File: config.mk
export PLATFORM = asap7
export DESIGN_NAME = pc_sequencer_flat
export DESIGN_NICKNAME = d
export VERILOG_FILES = /design/src/rtl/pc_seq_pkg.sv /design/src/rtl/pc_sequencer_if.sv /design/src/rtl/pc_next_calc.sv /design/src/rtl/pc_sequencer.sv /design/src/flat_wrapper.sv
export SDC_FILE = /design/constraint.sdc
export NUM_CORES = 1
export LEC_CHECK = 0
export BUFFER_PORTS_ARGS = -buffer_cell BUFx4_ASAP7_75t_R
export CAP_MARGIN = 25
export CORE_MARGIN = 2.5
export CORE_UTILIZATION = 57
export CORNER = BC
export DETAILED_ROUTE_END_ITERATION = 6
export PLACE_DENSITY = 0.9
export REMOVE_ABC_BUFFERS = 1
export SYNTH_ARGS = -nofsm -noshare
export SYNTH_HDL_FRONTEND = slang
export SYNTH_SLANG_ARGS = --single-unit
File: constraint.sdc
# times in ps, capacitances in fF
create_clock -name clk -period 460 [get_ports clk]
set_input_delay 23 -clock clk [delete_from_list [all_inputs] [get_ports clk]]
set_output_delay 23 -clock clk [all_outputs]
set_load 1 [all_outputs]
File: src/rtl/pc_seq_pkg.sv
// pc_seq_pkg: shared state encoding, MIPS opcode constants and the
// decode helpers used by the multi-cycle PC sequencer.
package pc_seq_pkg;

    typedef enum logic [2:0] {
        FETCH     = 3'd0,
        DECODE    = 3'd1,
        EXECUTE   = 3'd2,
        MEMORY    = 3'd3,
        WRITEBACK = 3'd4,
        UPDATE    = 3'd5,
        ERROR     = 3'd6
    } seqState_t;

    localparam logic [5:0] OP_RTYPE = 6'h00;
    localparam logic [5:0] OP_J     = 6'h02;
    localparam logic [5:0] OP_JAL   = 6'h03;
    localparam logic [5:0] OP_BEQ   = 6'h04;
    localparam logic [5:0] OP_BNE   = 6'h05;
    localparam logic [5:0] OP_ADDI  = 6'h08;
    localparam logic [5:0] OP_SLTI  = 6'h0A;
    localparam logic [5:0] OP_ANDI  = 6'h0C;
    localparam logic [5:0] OP_ORI   = 6'h0D;
    localparam logic [5:0] OP_LUI   = 6'h0F;
    localparam logic [5:0] OP_LW    = 6'h23;
    localparam logic [5:0] OP_SW    = 6'h2B;

    localparam logic [5:0]  FUNCT_JR  = 6'h08;
    localparam logic [31:0] INSTR_LEN = 32'd4;

    // True for every opcode the core implements; anything else is a nop.
    function automatic logic opIsKnown(input logic [5:0] op);
        logic known;
        case (op)
            OP_RTYPE, OP_J, OP_JAL, OP_BEQ, OP_BNE, OP_ADDI, OP_SLTI,
            OP_ANDI, OP_ORI, OP_LUI, OP_LW, OP_SW: known = 1'b1;
            default:                               known = 1'b0;
        endcase
        return known;
    endfunction

    // State that follows EXECUTE for a given instruction.
    function automatic seqState_t execRoute(input logic [5:0] op, input logic [5:0] fn);
        seqState_t route;
        route = WRITEBACK;
        if (!opIsKnown(op)) begin
            route = UPDATE;
        end else begin
            case (op)
                OP_LW, OP_SW:        route = MEMORY;
                OP_BEQ, OP_BNE, OP_J: route = UPDATE;
                OP_RTYPE:            route = (fn == FUNCT_JR) ? UPDATE : WRITEBACK;
                default:             route = WRITEBACK;
            endcase
        end
        return route;
    endfunction

endpackage

File: src/rtl/pc_sequencer_if.sv
// pc_sequencer_if: instruction/data memory handshake plus the IR capture
// strobe. master = sequencer side, slave = memory/IR side.
interface pc_sequencer_if;
    logic imem_req;
    logic imem_ready;
    logic ir_load;
    logic dmem_req;
    logic dmem_we;
    logic dmem_ready;

    modport master (
        output imem_req, ir_load, dmem_req, dmem_we,
        input  imem_ready, dmem_ready
    );

    modport slave (
        input  imem_req, ir_load, dmem_req, dmem_we,
        output imem_ready, dmem_ready
    );
endinterface

File: src/rtl/pc_next_calc.sv
// pc_next_calc: combinational next-PC target (PC+4, taken branch, j/jal,
// jr). Unknown opcodes fall through to PC+4.
module pc_next_calc
    import pc_seq_pkg::*;
(
    input  logic [31:0] pcIn,
    input  logic [15:0] imm,
    input  logic [25:0] jtarget,
    input  logic [31:0] rsValue,
    input  logic        aluZero,
    input  logic [5:0]  opcode,
    input  logic [5:0]  funct,
    output logic [31:0] target
);

    logic [31:0]        pcPlus4;
    logic signed [31:0] brOffset;

    assign pcPlus4  = pcIn + INSTR_LEN;
    assign brOffset = {{14{imm[15]}}, imm, 2'b00};

    // Select the target according to the instruction class.
    always_comb begin
        target = pcPlus4;
        case (opcode)
            OP_BEQ:       if (aluZero)  target = pcPlus4 + brOffset;
            OP_BNE:       if (!aluZero) target = pcPlus4 + brOffset;
            OP_J, OP_JAL: target = {pcPlus4[31:28], jtarget, 2'b00};
            OP_RTYPE:     if (funct == FUNCT_JR) target = rsValue;
            default:      target = pcPlus4;
        endcase
    end

endmodule

File: src/rtl/pc_sequencer.sv
// pc_sequencer: multi-cycle FETCH/DECODE/EXECUTE/MEMORY/WRITEBACK/UPDATE
// control for the non-pipelined MIPS core. Drives the PC register load
// strobe and registered next-PC value.
// Optional macro PC_MISALIGN_TRAP_EN: a misaligned computed target traps
// to ERROR instead of having its low two bits cleared.
module pc_sequencer
    import pc_seq_pkg::*;
#(
    parameter logic [31:0] RESET_PC = 32'h0000_0000,
    parameter int          CNT_W    = 32,
    parameter int          TIMEOUT  = 255
) (
    input  logic                clk,
    input  logic                rst_n,
    pc_sequencer_if.master      memIf,
    input  logic [31:0]         pc_in,
    output logic [31:0]         pc_next,
    output logic                pc_load,
    input  logic [5:0]          opcode,
    input  logic [5:0]          funct,
    input  logic [15:0]         imm,
    input  logic [25:0]         jtarget,
    input  logic [31:0]         rs_value,
    input  logic                alu_zero,
    output logic                rf_we,
    output logic [2:0]          state,
    output logic                illegal_op,
    output logic                error,
    output logic [CNT_W-1:0]    instr_count
);

    seqState_t   stateQ;
    seqState_t   stateNext;
    logic [7:0]  waitCnt;
    logic        waiting;
    logic        waitTimeout;
    logic [31:0] target;
    logic        isStoreQ;
    logic        setIllegal;
    logic        setError;
    logic        loadTarget;

    pc_next_calc uCalc (
        .pcIn    (pc_in),
        .imm     (imm),
        .jtarget (jtarget),
        .rsValue (rs_value),
        .aluZero (alu_zero),
        .opcode  (opcode),
        .funct   (funct),
        .target  (target)
    );

    // A wait cycle is any request cycle that ends without ready.
    assign waiting = ((stateQ == FETCH)  && !memIf.imem_ready) ||
                     ((stateQ == MEMORY) && !memIf.dmem_ready);
    // Ready is tested before this, so ready on the last allowed cycle wins.
    assign waitTimeout = (waitCnt == 8'(TIMEOUT - 1));

    // Reset parks the FSM in FETCH; gating with rst_n keeps the fetch
    // request low while reset is still asserted.
    assign memIf.imem_req = rst_n && (stateQ == FETCH);
    assign memIf.ir_load  = memIf.imem_req && memIf.imem_ready;
    assign memIf.dmem_req = (stateQ == MEMORY);
    assign memIf.dmem_we  = (stateQ == MEMORY) && isStoreQ;
    assign rf_we          = (stateQ == WRITEBACK);
    assign state          = stateQ;

    // State register.
    always_ff @(posedge clk or negedge rst_n) begin
        if (!rst_n) stateQ <= FETCH;
        else        stateQ <= stateNext;
    end

    // Next-state decode and one-shot control events.
    always_comb begin
        stateNext  = stateQ;
        setIllegal = 1'b0;
        setError   = 1'b0;
        loadTarget = 1'b0;
        case (stateQ)
            FETCH: begin
                if (memIf.imem_ready) begin
                    stateNext = DECODE;
                end else if (waitTimeout) begin
                    stateNext = ERROR;
                    setError  = 1'b1;
                end
            end
            DECODE: begin
                stateNext  = EXECUTE;
                setIllegal = !opIsKnown(opcode);
            end
            EXECUTE: begin
                loadTarget = 1'b1;
                stateNext  = execRoute(opcode, funct);
`ifdef PC_MISALIGN_TRAP_EN
                if (target[1:0] != 2'b00) begin
                    loadTarget = 1'b0;
                    stateNext  = ERROR;
                    setError   = 1'b1;
                end
`endif
            end
            MEMORY: begin
                if (memIf.dmem_ready) begin
                    stateNext = isStoreQ ? UPDATE : WRITEBACK;
                end else if (waitTimeout) begin
                    stateNext = ERROR;
                    setError  = 1'b1;
                end
            end
            WRITEBACK: stateNext = UPDATE;
            UPDATE:    stateNext = FETCH;
            ERROR:     stateNext = ERROR;
            default:   stateNext = FETCH;
        endcase
    end

    // Memory wait counter, cleared whenever a request is not stalled.
    always_ff @(posedge clk or negedge rst_n) begin
        if (!rst_n)       waitCnt <= 8'd0;
        else if (waiting) waitCnt <= waitCnt + 8'd1;
        else              waitCnt <= 8'd0;
    end

    // Next-PC, load strobe, retired count and sticky flags.
    always_ff @(posedge clk or negedge rst_n) begin
        if (!rst_n) begin
            pc_next     <= RESET_PC;
            pc_load     <= 1'b0;
            isStoreQ    <= 1'b0;
            instr_count <= '0;
            illegal_op  <= 1'b0;
            error       <= 1'b0;
        end else begin
            // Low bits cleared: only a misaligned jr target can set them.
            if (loadTarget) begin
                pc_next  <= target & 32'hFFFF_FFFC;
                isStoreQ <= (opcode == OP_SW);
            end
            pc_load <= (stateNext == UPDATE);
            if (stateNext == UPDATE) instr_count <= instr_count + CNT_W'(1);
            if (setIllegal) illegal_op <= 1'b1;
            if (setError)   error      <= 1'b1;
        end
    end

endmodule

File: src/flat_wrapper.sv
// flat-port wrapper written by rule: the top's interface ports become plain ports
module pc_sequencer_flat import pc_seq_pkg::*;
#(
    parameter logic [31:0] RESET_PC = 32'h0000_0000,
    parameter int          CNT_W    = 32,
    parameter int          TIMEOUT  = 255
)
  (clk, rst_n, pc_in, pc_next, pc_load, opcode, funct, imm, jtarget, rs_value, alu_zero, rf_we, state, illegal_op, error, instr_count, memIf_imem_req, memIf_ir_load, memIf_dmem_req, memIf_dmem_we, memIf_imem_ready, memIf_dmem_ready);
  pc_sequencer_if memIf_i ();
  input  logic clk;
  input  logic rst_n;
  input  logic [31:0] pc_in;
  output logic [31:0] pc_next;
  output logic pc_load;
  input  logic [5:0] opcode;
  input  logic [5:0] funct;
  input  logic [15:0] imm;
  input  logic [25:0] jtarget;
  input  logic [31:0] rs_value;
  input  logic alu_zero;
  output logic rf_we;
  output logic [2:0] state;
  output logic illegal_op;
  output logic error;
  output logic [CNT_W-1:0] instr_count;
  output wire logic [$bits(memIf_i.imem_req)-1:0] memIf_imem_req;
  output wire logic [$bits(memIf_i.ir_load)-1:0] memIf_ir_load;
  output wire logic [$bits(memIf_i.dmem_req)-1:0] memIf_dmem_req;
  output wire logic [$bits(memIf_i.dmem_we)-1:0] memIf_dmem_we;
  input wire logic [$bits(memIf_i.imem_ready)-1:0] memIf_imem_ready;
  input wire logic [$bits(memIf_i.dmem_ready)-1:0] memIf_dmem_ready;
  assign memIf_imem_req = memIf_i.imem_req;
  assign memIf_ir_load = memIf_i.ir_load;
  assign memIf_dmem_req = memIf_i.dmem_req;
  assign memIf_dmem_we = memIf_i.dmem_we;
  assign memIf_i.imem_ready = memIf_imem_ready;
  assign memIf_i.dmem_ready = memIf_dmem_ready;
  pc_sequencer #(.RESET_PC(RESET_PC), .CNT_W(CNT_W), .TIMEOUT(TIMEOUT)) u_core (.clk(clk), .rst_n(rst_n), .memIf(memIf_i), .pc_in(pc_in), .pc_next(pc_next), .pc_load(pc_load), .opcode(opcode), .funct(funct), .imm(imm), .jtarget(jtarget), .rs_value(rs_value), .alu_zero(alu_zero), .rf_we(rf_we), .state(state), .illegal_op(illegal_op), .error(error), .instr_count(instr_count));
endmodule
---- After elaboration in Yosys (flattened, before gate mapping) ----
Index checks and enable logic that the tools add are counted.
word-level totals
  output and inout bits ................... 75
  register bits after elaboration ......... 77
  input bits .............................. 123
  logic and storage cells ................. 68
operators by class
  eq/ne operators ......................... 19
  add/sub/neg operators ................... 4
  multiplexer cells ....................... 22
  reduce and logical (&&, ||, !) cells .... 15
operator list
  operator                                             number
  case mux 32 bit (4 select lines)                     1
  two-way mux 32 bit                                   3
  equality test 6 x 4 -> 1 bit, second input constant  6
  adder 32 x 1 -> 32 bit, second input constant        1
  adder 32 x 3 -> 32 bit, second input constant        1
  adder 32 bit                                         1
  case mux 3 bit (6 select lines)                      1
  equality test 6 x 2 -> 1 bit, second input constant  2
  equality test 6 x 3 -> 1 bit, second input constant  2
  equality test 6 bit, second input constant           2
  two-way mux 3 bit                                    4
  OR reduction 12 bit                                  1
  two-way mux 1 bit                                    10
  equality test 3 bit, second input constant           3
  case mux 3 bit (3 select lines)                      1
  adder 8 x 1 -> 8 bit, second input constant          1
  equality test 8 bit, second input constant           1
  two-way mux 8 bit                                    1
  equality test 3 x 2 -> 1 bit, second input constant  2
  logical NOT 6 bit                                    1
  logical AND 1 bit                                    5
  OR reduction 2 bit                                   2
  equality test 3 x 1 -> 1 bit, second input constant  1
  logical NOT 1 bit                                    3
  other kinds (4)                                      4

---- Logic depth before layout (Yosys ltp) ----
Gate-level depths: netlist of the first run.
  word-level depth ........................ 7
  gate-level depth with buffers ........... 15

---- Cells and area by module ----
From an unflattened synthesis of the first run, not the netlist that was laid out.
unflattened totals
  cells, all modules ...................... 967
  area, all modules ....................... 121.466 um2
by module, submodules not included
  module        times used  area an instance (um2)  cells each  seq. area each (um2)
  pc_next_calc  1           63.161                  562         0.000
  pc_sequencer  1           58.305                  405         29.189

---- Worst setup path after synthesis of the first run ----
OpenSTA, ideal clock, no wires.
  path type ............................... reg-to-reg
  start ................................... register u_core.waitCnt[1]
  end ..................................... register u_core.instr_count[31]
  data required time ...................... 444.8 ps
  setup slack ............................. 87.1 ps
  clock period less this slack ............ 372.9 ps
  data arrival time ....................... 357.7 ps
  stages on the path, launching flop included .. 12
  cell sequence ........................... DFFASRHQNx1 > OR4x2 > OR5x1 > OR4x1 > AND3x2 > AO211x2 > OR3x2 > OR4x2 > OR5x1 > BUFx6f > OR4x2 > XNOR2x1
on the way
  cells in the longest elaborated chain, start to end .. 5
  elaborated cells between the ends (all ways) .. 6
  those cells by class .................... eq/ne: 2; mux: 4
RTL lines
  what                                  RTL line                                 RTL
  from (decl)                           pc_sequencer.sv:34                       logic [7:0] waitCnt;
  from (signal assigned)                pc_sequencer.sv:123                      else if (waiting) waitCnt <= waitCnt + 8'd1;
  equality test 8 bit (*)               pc_sequencer.sv:58                       assign waitTimeout = (waitCnt == 8'(TIMEOUT - 1));
  two-way mux 3 bit (*)                 pc_sequencer.sv:85, pc_sequencer.sv:108
  two-way mux 3 bit (on tied branches)  pc_sequencer.sv:106, pc_sequencer.sv:83
  case mux 3 bit (6 select lines) (*)   pc_sequencer.sv:81                       case (stateQ)
  equality test 3 bit (*)               pc_sequencer.sv:143                      if (stateNext == UPDATE) instr_count <= instr_count + CNT_W'(1);
  to (signal assigned)                  pc_sequencer.sv:143
  to (decl)                             pc_sequencer.sv:29                       output logic [CNT_W-1:0] instr_count
Mark *: on every way between the ends. The rest lies on a longest branch, timed or not.
A chain may end at the register's enable or synchronous reset.

---- Worst setup path after layout of the first run ----
Ends and elaborated chain as after synthesis.

==> flow_metrics.tcl, run 1 <==
set metrics [dict create \
    outcome "finished, final reports clean" \
    ys_seq_area_frac 0.2483 \
    crit_family "simple AND/OR/NAND/NOR gates" \
    crit_slowest_cell "OR5x1" \
    path_cells "OR4x2 > OR5x1 > OR4x1 > AND3x2 > AO211x2 > OR3x2 > OR4x2 > OR5x1 > OR4x2 > XNOR2x1" \
    post-route-min-period_ps 400.3 \
    final_antenna_net_count 0 \
    wl_um 2951 \
    ys.flop_type "DFFASRHQNx1" \
    dp_cells 1250 \
    synthCells 932 \
    wire_per_inst_um 2.331 \
    die-area_um2 374.9 \
    crit_top_cell "OR4x2" \
    cts_buffers 9 \
    final_cell_mix "BUFx4, INVx1, DFFASRHQNx1, TIEHIx1, XNOR2x2" \
    routabilityCongestion 0.5938 \
    grt-ovfl-total 0 \
    drcViolationCount 0 \
    critPathBufInv 0 \
    clockBufferDepth 2 \
    start_util 0.5852 \
    crit_required_ps 493 \
    cp.arrival_ps 434 \
    core_area_um2 200.9 \
    routed-via-count 9826 \
    synth_top_area_frac 0.2483 \
    finClkSkew_ps 3.116 \
    endpoint_kind "flip-flop" \
    min_from "memIf_imem_ready" \
    cts.clk_slew.worst_paths_ps 16 \
    port-buffer-count 191 \
    synth_warnings 1 \
    num_rows 52 \
    ys_types 46 \
    reg2reg_slack_ps 60 \
    nNetsFinal 1284 \
    hold_end "u_core.waitCnt[1]" \
    grt_start_max_net_pins 79 \
    postCtsSetupBuffers 0 \
    synth_top_area_cell "DFFASRHQNx1" \
    diodes 0 \
    worstPathMaxFanout 9 \
    r2r_start "u_core.waitCnt[1]" \
    critPathKind "reg2reg" \
    cts-root-buf "BUFx4" \
    finalHoldViolCount 0 \
    drive_gt1_frac 0.4114 \
    maxSlewHeadroom 0.4643 \
    setup_violations 0 \
    critPathMaxStageDelay_ps 57 \
    rsz0062_at_grt "false" \
    drt_iter0_drc 374 \
    clk_latency_ps 47 \
    area_growth_syn_to_layout_pct 20.00 \
    synth_seq_cells 77 \
    dr.pass1.iters 6 \
    cts_tree "built" \
    p_leak_nw 85.99 \
    syn-mean-instance-area_um2 0.1262 \
    worst_pin_slew_ps 171.4 \
    grt_first_pass_wirelength_um 4476 \
    chipWidth_um 19.36 \
    reg2reg_to "u_core.instr_count[31]" \
    viasPerCell 7.761 \
    drv_cap 0 \
    final_common_cell "BUFx4" \
    netlist_area_um2 117.6 \
    die_y_um 19.36 \
    hold_depth 3 \
    clock-sinks 77 \
    fmax_ghz 2.498 \
    final_max_slew_viol_count 0 \
    ioPinCount 198 \
    ys_async_sr_fraction 1.000 \
    htreeDepth 3 \
    period_share 0.8702 \
    cellPowerDensity_mw_per_mm2 8694 \
    grt_util_all_layers 0.09160 \
    fin_setup_tns_ps 0 \
    hold_class "in2reg" \
    ir_worst_vdd_mv 3.941 \
    reg2regPathDepth 10 \
    grt_pass1_vias 8952 \
    synthTopCellsByArea "DFFASRHQNx1, XNOR2x2, AO221x1, AO21x1, INVx1" \
    instances_no_fill 1266 \
    fillers 1105 \
    dp_hpwl_um 2443 \
    worst_setup_path_start_kind "flip-flop" \
]
==> logic make-up after synthesis <==
family	after synthesis	share of synthesized area
AO/OA/AOI/OAI	249	0.2617
XOR/XNOR	90	0.1231
adder cells (fa/ha/maj)	10	0.01240
buffers and inverters	180	0.08445
flip-flops	77	0.2483
other	2	0.0007440
AND/OR/NAND/NOR	324	0.2693
==> report_power, final <==
| group | internal [mW] | total (mW) | switching [mW] |
|---|---|---|---|
| Combinational | 0.389 | 0.678 | 0.289 |
| Sequential | 0.334 | 0.388 | 0.0548 |
| Clock | 0.0748 | 0.161 | 0.0857 |
==> how the worst max path moves through the flow <==
stage                       from                endpoint  slack [ps]  cells after the start
4_1_cts        u_core.waitCnt[1]  u_core.instr_count[31]          64                     10
6_report       u_core.waitCnt[1]  u_core.instr_count[31]          60                     10
5_1_grt        u_core.waitCnt[1]  u_core.instr_count[31]          55                     10
3_3_place_gp   u_core.waitCnt[1]  u_core.instr_count[31]          69                     10
2_1_floorplan  u_core.waitCnt[1]  u_core.instr_count[31]          80                     10
3_5_place_dp   u_core.waitCnt[1]  u_core.instr_count[31]          65                     10
==> worst reg2reg max path, stage delays in order, from the launching register on <==
cell and delay [ps]:
DFFASRHQNx1 52, OR4x2 40, OR5x1 44, OR4x1 29, AND3x2 15, AO211x2 20
OR3x2 33, OR4x2 44, OR5x1 58, OR4x2 43, XNOR2x1 10
==> synth_stat cells, types with 3 or more instances <==
cell type and n:
OR4x2 6, AOI21x1 16, NOR2x1 20, AND5x1 12
OA22x2 4, NAND3x1 16, AO221x1 41, OR5x1 9
OR3x2 5, AOI211x1 6, XOR2x2 26, OR3x4 5
BUFx2 55, AO31x2 10, AO211x2 5, NAND2x1 45
OR4x1 26, MAJx2 8, AND4x1 31, OR3x1 32
XNOR2x1 3, AND2x2 42, OR2x2 22, OA211x2 19
AO21x1 60, DFFASRHQNx1 77, XNOR2x2 61, AND3x1 47
OAI21x1 14, AO32x1 14, OR2x4 3, AOI22x1 8
OA21x2 45, AOI221x1 4, INVx1 118
==> layer usage <==
layer	global-route usage	routed length (um)
M6	0	0
M5	0.04042	226
M7	0	0
M3	0.1850	1408
M2	0.1891	940
M4	0.03263	376
==> metrics by stage <==
stage | hold slack (ps) | setup WS, ps | instance area [um^2] | power (mW) | util
finish | 2.188 | 59.71 | 141.1 | 1.227 | 0.7023
floorplan | 6.097 | 79.98 | 116.2 | 0.8154 | -
global route | 0.3216 | 54.66 | 141.1 | 1.269 | 0.7023
CTS | 0.5522 | 63.54 | 141.0 | 1.230 | 0.7019
global placement | 37.27 | 68.84 | 139.4 | 1.065 | 0.6937
detailed placement | 37.41 | 65.11 | 139.4 | 1.073 | 0.6937
==> timing repair <==
action / 4_1_cts / 5_1_grt
gates resized for setup: 0 / 0
setup endpoints to repair: 0 / 0
hold buffers: 1 / 1
hold endpoints to repair: 1 / 4
==> registers in the layout (all words and copies together) (netlist names) <==
signal,cells
u_core.waitCnt,8
u_core.instr_count,32
u_core.state,3
u_core.illegal_op,1
u_core.pc_load,1
u_core.pc_next,30
u_core.error,1
u_core.isStoreQ,1
==> final cells by class <==
type	count	area (um^2)	area share
Tap cell	104	3.033	0.02149
Tie cell	79	3.455	0.02449
Sequential cell	77	29.19	0.2069
Clock buffer	11	1.327	0.009404
Clock inverter	3	0.2479	0.001757
Multi-Input combinational cell	673	78.37	0.5554
Inverter	119	5.220	0.03699
Timing Repair Buffer	200	20.25	0.1435
(Power assumes the default switching activity.)
==> run 2, diff against run 1 <==
--- a/config.mk
+++ b/config.mk
@@ -10,6 +10,7 @@
 export CORE_MARGIN = 2.5
 export CORE_UTILIZATION = 57
 export CORNER = BC
+export CTS_BUF_LIST = BUFx4_ASAP7_75t_R BUFx8_ASAP7_75t_R BUFx16f_ASAP7_75t_R
 export DETAILED_ROUTE_END_ITERATION = 6
 export PLACE_DENSITY = 0.9
 export REMOVE_ABC_BUFFERS = 1
==> run 2 against run 1 <==
Effect of this change:
- hold slack lost 0.49 ps
- cell count is the same
- clock skew shrank 0.38 ps
- routed wire length grew 0.37%
- maximum frequency grew 0.20%
- via count grew 0.55%
- critical endpoint unchanged
- flip-flop and latch count is the same
- critical path depth is the same
- power shrank 1.1%
- count of clock-buffer cells in the layout shrank 1
- clock power shrank 9%
==> flow_metrics.tcl, run 2 (same netlist as run 1, synthesis figures left out) <==
set metrics [dict create \
    intPower_mw 0.7835 \
    clockBufferDepth 2 \
    switching_share 0.3540 \
    setup_violations 0 \
    rsz0062_at_grt "false" \
    core_area_um2 200.9 \
    routabilityCongestion 0.5938 \
    outcome "finished, final reports clean" \
    p_clk_frac 0.121 \
    clk_latency_ps 47 \
    seqPwrFrac 0.320 \
    drv_cap 0 \
    crit_required_ps 494 \
    wl_um 2962 \
    switching_power_mw 0.4293 \
    diodes 0 \
    top_register "u_core.instr_count" \
    ioPinCount 198 \
    timing.hold.ws_ps 1.701 \
    cellPowerDensity_mw_per_mm2 8607 \
    die_y_um 19.36 \
    nNetsFinal 1284 \
    post-route-min-period_ps 399.5 \
    die-area_um2 374.9 \
    final_antenna_net_count 0 \
    grt_start_max_net_pins 79 \
    finClkSkew_ps 2.733 \
    worstPathMaxFanout 9 \
    comb_power_share 0.559 \
    routed-via-count 9880 \
    hold_class "in2reg" \
    chipWidth_um 19.36 \
    grt-ovfl-total 0 \
    htreeDepth 3 \
    p_leak_nw 85.80 \
    fmax_ghz 2.503 \
    clock-sinks 77 \
    cts_resized 0 \
    instances_no_fill 1266 \
    viasPerCell 7.804 \
    endpoint_kind "flip-flop" \
    dp_hpwl_um 2443 \
    dp_cells 1250 \
    drcViolationCount 0 \
    drt_iter0_drc 395 \
    cts_buffers 9 \
    start_util 0.5852 \
    num_rows 52 \
    fillers 1107 \
    final_max_slew_viol_count 0 \
    cp.arrival_ps 433 \
    drive_gt1_frac 0.4114 \
    cts.clk_slew.worst_paths_ps 16 \
    finalHoldViolCount 0 \
    dpl_cell_area_um2 139.4 \
    worst_pin_slew_ps 158.4 \
    grt_first_pass_wirelength_um 4477 \
    grt_pass1_vias 8958 \
    dr.pass1.iters 4 \
    period_share 0.8684 \
    worst_slack_ps 60.52 \
    grt_util_all_layers 0.09160 \
    wire_per_inst_um 2.340 \
    reg.largest.list "u_core.instr_count x32, u_core.pc_next x30, u_core.waitCnt x8" \
    routed-wl-m3_um 1418 \
    ir_worst_vdd_mv 3.941 \
    area_growth_syn_to_layout_pct 19.85 \
    port-buffer-count 191 \
    cts_tree "built" \
    cts-root-buf "BUFx4" \
    largest_reg_flops 32 \
    wl_m4_um 376 \
    final_cell_mix "BUFx4, INVx1, DFFASRHQNx1, TIEHIx1, XNOR2x2" \
    worst_setup_path_start_kind "flip-flop" \
    pre_cts_ws_ps 65.11 \
    final_common_cell "BUFx4" \
    final_cell_area_um2 140.9 \
    critPathKind "reg2reg" \
    fin_setup_tns_ps 0 \
    wl_m2_um 940 \
    maxSlewHeadroom 0.5049 \
]
==> run 2: area by class of cell <==
cell class	instances	area [um^2]	area share
clock buffer	10	1.094	0.007760
clock inverter	4	0.3062	0.002173
inverter	119	5.220	0.03704
multi-input combinational	673	78.37	0.5561
sequential	77	29.19	0.2071
tap	104	3.033	0.02152
tie	79	3.455	0.02452
timing repair buffer	200	20.25	0.1437
==> run 2: final timing paths <==
kind | from | to | slack (ps) | depth (start not counted)
max | u_core.waitCnt[1] | u_core.instr_count[31] | 61 | 10
min | memIf_imem_ready | u_core.waitCnt[1] | 2 | 3
max reg2reg | u_core.waitCnt[1] | u_core.instr_count[31] | 61 | 10
min reg2reg | u_core.illegal_op | u_core.illegal_op | 38 | 1
max in group asynchronous | rst_n | u_core.pc_next[3] | 413 | 2
min in group asynchronous | rst_n | u_core.instr_count[6] | 5 | 2
==> run 2: metrics by stage <==
stage / power (mW) / util
after CTS: 1.216 / 0.7010
final: 1.213 / 0.7014
after global routing: 1.255 / 0.7014
after floorplan: 0.8154 / -
after global placement: 1.065 / 0.6937
after detailed placement: 1.073 / 0.6937
==> run 2: routing by layer <==
| metal | part of all wire | up-vias | track usage |
|---|---|---|---|
| M7 | 0 | - | 0 |
| M3 | 0.48 | 733 | 0.1850 |
| M5 | 0.076 | 2 | 0.04042 |
| M2 | 0.32 | 5282 | 0.1890 |
| M4 | 0.13 | 156 | 0.03263 |
| M6 | 0 | 0 | 0 |
| M1 | - | 3707 | - |
==> run 2: critical path: stages (launching register included) <==
cell and delay [ps]:
DFFASRHQNx1 53, OR4x2 39, OR5x1 43, OR4x1 29
AND3x2 15, AO211x2 20, OR3x2 32, OR4x2 43
OR5x1 57, OR4x2 41, XNOR2x1 10
==> run 2: power groups by stage <==
| stage | logic [mW] | registers, mW | clock network (mW) |
|---|---|---|---|
| after floorplan | 0.429 | 0.386 | 0 |
| after global placement | 0.672 | 0.393 | 0 |
| after detailed placement | 0.679 | 0.394 | 0 |
| after CTS | 0.681 | 0.388 | 0.148 |
| after global routing | 0.707 | 0.392 | 0.156 |
| final | 0.678 | 0.388 | 0.147 |
==> run 2: timing repair <==
action,in CTS,in global routing
setup buffers,0,0
endpoints found under the hold margin,1,4
hold buffers,1,1
==> run 3, diff against run 2 <==
--- a/config.mk
+++ b/config.mk
@@ -5,14 +5,14 @@
 export SDC_FILE = /design/constraint.sdc
 export NUM_CORES = 1
 export LEC_CHECK = 0
-export BUFFER_PORTS_ARGS = -buffer_cell BUFx4_ASAP7_75t_R
+export BUFFER_PORTS_ARGS = -buffer_cell BUFx2_ASAP7_75t_R
 export CAP_MARGIN = 25
 export CORE_MARGIN = 2.5
-export CORE_UTILIZATION = 57
+export CORE_UTILIZATION = 51
 export CORNER = BC
 export CTS_BUF_LIST = BUFx4_ASAP7_75t_R BUFx8_ASAP7_75t_R BUFx16f_ASAP7_75t_R
 export DETAILED_ROUTE_END_ITERATION = 6
-export PLACE_DENSITY = 0.9
+export PLACE_DENSITY = 0.85
 export REMOVE_ABC_BUFFERS = 1
 export SYNTH_ARGS = -nofsm -noshare
 export SYNTH_HDL_FRONTEND = slang
==> constraint.sdc (replaced) <==
# times in ps, capacitances in fF
create_clock -name clk -period 330 [get_ports clk]
set_input_delay 16.5 -clock clk [delete_from_list [all_inputs] [get_ports clk]]
set_output_delay 16.5 -clock clk [all_outputs]
set_load 1 [all_outputs]
==> run 3 against run 2 <==
Effect of this change:
- the flow now finishes with violations (setup timing)
- sequential power increased by 36%
- hold slack improved by 0.82 ps
- routed wire length increased by 4.0%
==> flow_metrics.tcl, run 3 (same netlist as run 1, synthesis figures left out) <==
set metrics [dict create \
    outcome "complete, but fails checks" \
    violations "setup timing" \
    cts_buffers 9 \
    wl_m2_um 990 \
    fillers 1207 \
    grt-ovfl-total 0 \
    cellPowerDensity_mw_per_mm2 11380 \
    final_cell_mix "BUFx2, INVx1, BUFx3" \
    finalHoldViolCount 0 \
    ioPinCount 198 \
    critPathBufInv 0 \
    area_growth_syn_to_layout_pct 25.20 \
    chipWidth_um 20.18 \
    start_util 0.5236 \
    critPathMaxStageDelay_ps 46 \
    drcViolationCount 0 \
    nNetsFinal 1411 \
    period_share 1.002 \
    grt_pass1_vias 9466 \
    wl_m4_um 398 \
    htreeDepth 3 \
    top_register "u_core.instr_count" \
    critPathKind "reg2reg" \
    cts_tree "built" \
    reg2reg_slack_ps -0.6 \
    routed-via-count 10320 \
    p_leak_nw 90.65 \
    fin_util 0.6556 \
    worstPathMaxFanout 5 \
    post-route-min-period_ps 330.6 \
    dp_hpwl_um 2573 \
    worst_pin_slew_ps 162.3 \
    grt_first_pass_wirelength_um 4756 \
    core_area_um2 224.5 \
    diodes 0 \
    grt_start_max_net_pins 79 \
    reg.largest.list "u_core.instr_count x32, u_core.pc_next x30, u_core.waitCnt x8" \
    final_antenna_net_count 0 \
    viasPerCell 7.365 \
    ir_worst_vdd_mv 7.427 \
    crit_required_ps 365 \
    setup_violations 1 \
    timing.hold.ws_ps 2.521 \
    worst_slack_ps -0.5681 \
    crit_top_cell "OR4x2" \
    crit_family "simple AND/OR/NAND/NOR gates" \
    final_common_cell "BUFx2" \
    rsz0062_at_grt "true" \
    fin_setup_tns_ps -0.5681 \
    cp.arrival_ps 366 \
    drv_cap 0 \
    endpoint_kind "flip-flop" \
    hold_class "in2reg" \
    fmax_ghz 3.025 \
    largest_reg_flops 32 \
    routabilityCongestion 0.5792 \
    routed-wl-m3_um 1455 \
    cts-root-buf "BUFx4" \
    die-area_um2 407.4 \
    clk_latency_ps 48 \
    wire_per_inst_um 2.198 \
    path_cells "OR4x2 > OR5x1 > OR4x1 > AND3x2 > AO211x2 > OR3x2 > OR4x2 > OR5x2 > OR4x2 > XNOR2x1" \
    port-buffer-count 191 \
    drive_gt1_frac 0.4710 \
    clockBufferDepth 2 \
    dr.pass1.iters 6 \
    instances_no_fill 1401 \
    dp_cells 1366 \
    final_max_slew_viol_count 0 \
    drt_iter0_drc 253 \
    grt_util_all_layers 0.08833 \
    wl_um 3080 \
    cts.clk_slew.worst_paths_ps 21 \
    num_rows 55 \
    die_y_um 20.18 \
    maxSlewHeadroom 0.4929 \
    worst_setup_path_start_kind "flip-flop" \
    clock-sinks 77 \
    crit_slowest_cell "OR5x2" \
    finClkSkew_ps 3.573 \
]
[run 3: layer usage]
layer | up-vias | GRT usage | part of all wire
M1 | 3965 | - | -
M2 | 5472 | 0.1794 | 0.32
M3 | 741 | 0.1770 | 0.47
M4 | 140 | 0.03179 | 0.13
M5 | 0 | 0.04330 | 0.076
M6 | 0 | 0 | 0
M7 | - | 0 | 0
[run 3: final timing paths]
path                                          end  cells after the start         startpoint
max                        u_core.instr_count[31]                     10  u_core.waitCnt[4]
min                             u_core.pc_next[2]                      4        rs_value[2]
max reg2reg                u_core.instr_count[31]                     10  u_core.waitCnt[4]
min reg2reg                     u_core.illegal_op                      1  u_core.illegal_op
max in group asynchronous      u_core.pc_next[27]                      5              rst_n
min in group asynchronous   u_core.instr_count[7]                      5              rst_n
[run 3: layout make-up]
| type | count | area [um^2] | area share |
|---|---|---|---|
| Multi-Input combinational cell | 673 | 78.38 | 0.5325 |
| Sequential cell | 77 | 29.19 | 0.1983 |
| Timing Repair Buffer | 327 | 26.21 | 0.1781 |
| Inverter | 119 | 5.220 | 0.03546 |
| Tie cell | 79 | 3.455 | 0.02347 |
| Tap cell | 110 | 3.208 | 0.02179 |
| Clock buffer | 9 | 0.9185 | 0.006240 |
| Clock inverter | 7 | 0.6124 | 0.004160 |
[run 3: report_power, final]
group / switching [mW] / total (mW) / internal [mW] / leakage [nW]
Sequential: 0.0639 / 0.528 / 0.464 / 9.03
Combinational: 0.428 / 0.932 / 0.505 / 80.5
Clock: 0.136 / 0.215 / 0.0790 / 1.14
[run 3: stage by stage]
stage,setup WS [ps],cell area [um^2],power (mW)
global placement,-19.24,144.2,1.453
CTS,-0.7881,147.1,1.683
finish,-0.5681,147.2,1.676
detailed placement,-20.62,144.2,1.466
global route,-8.900,147.2,1.736
floorplan,-50.02,116.2,1.137
[run 3: what timing repair did]
item | in CTS | in global routing
gates resized for setup | 1 | 0
endpoints found under the hold margin | 85 | 4
setup endpoints to repair | 8 | 7
setup buffers | 2 | 0
hold buffers | 15 | 2
pin swaps | 8 | 2
[run 3: tightest hold or removal path: stages]
cell and delay, ps:
BUFx2 11, AO21x1 14, AO21x1 12, OA21x2 11
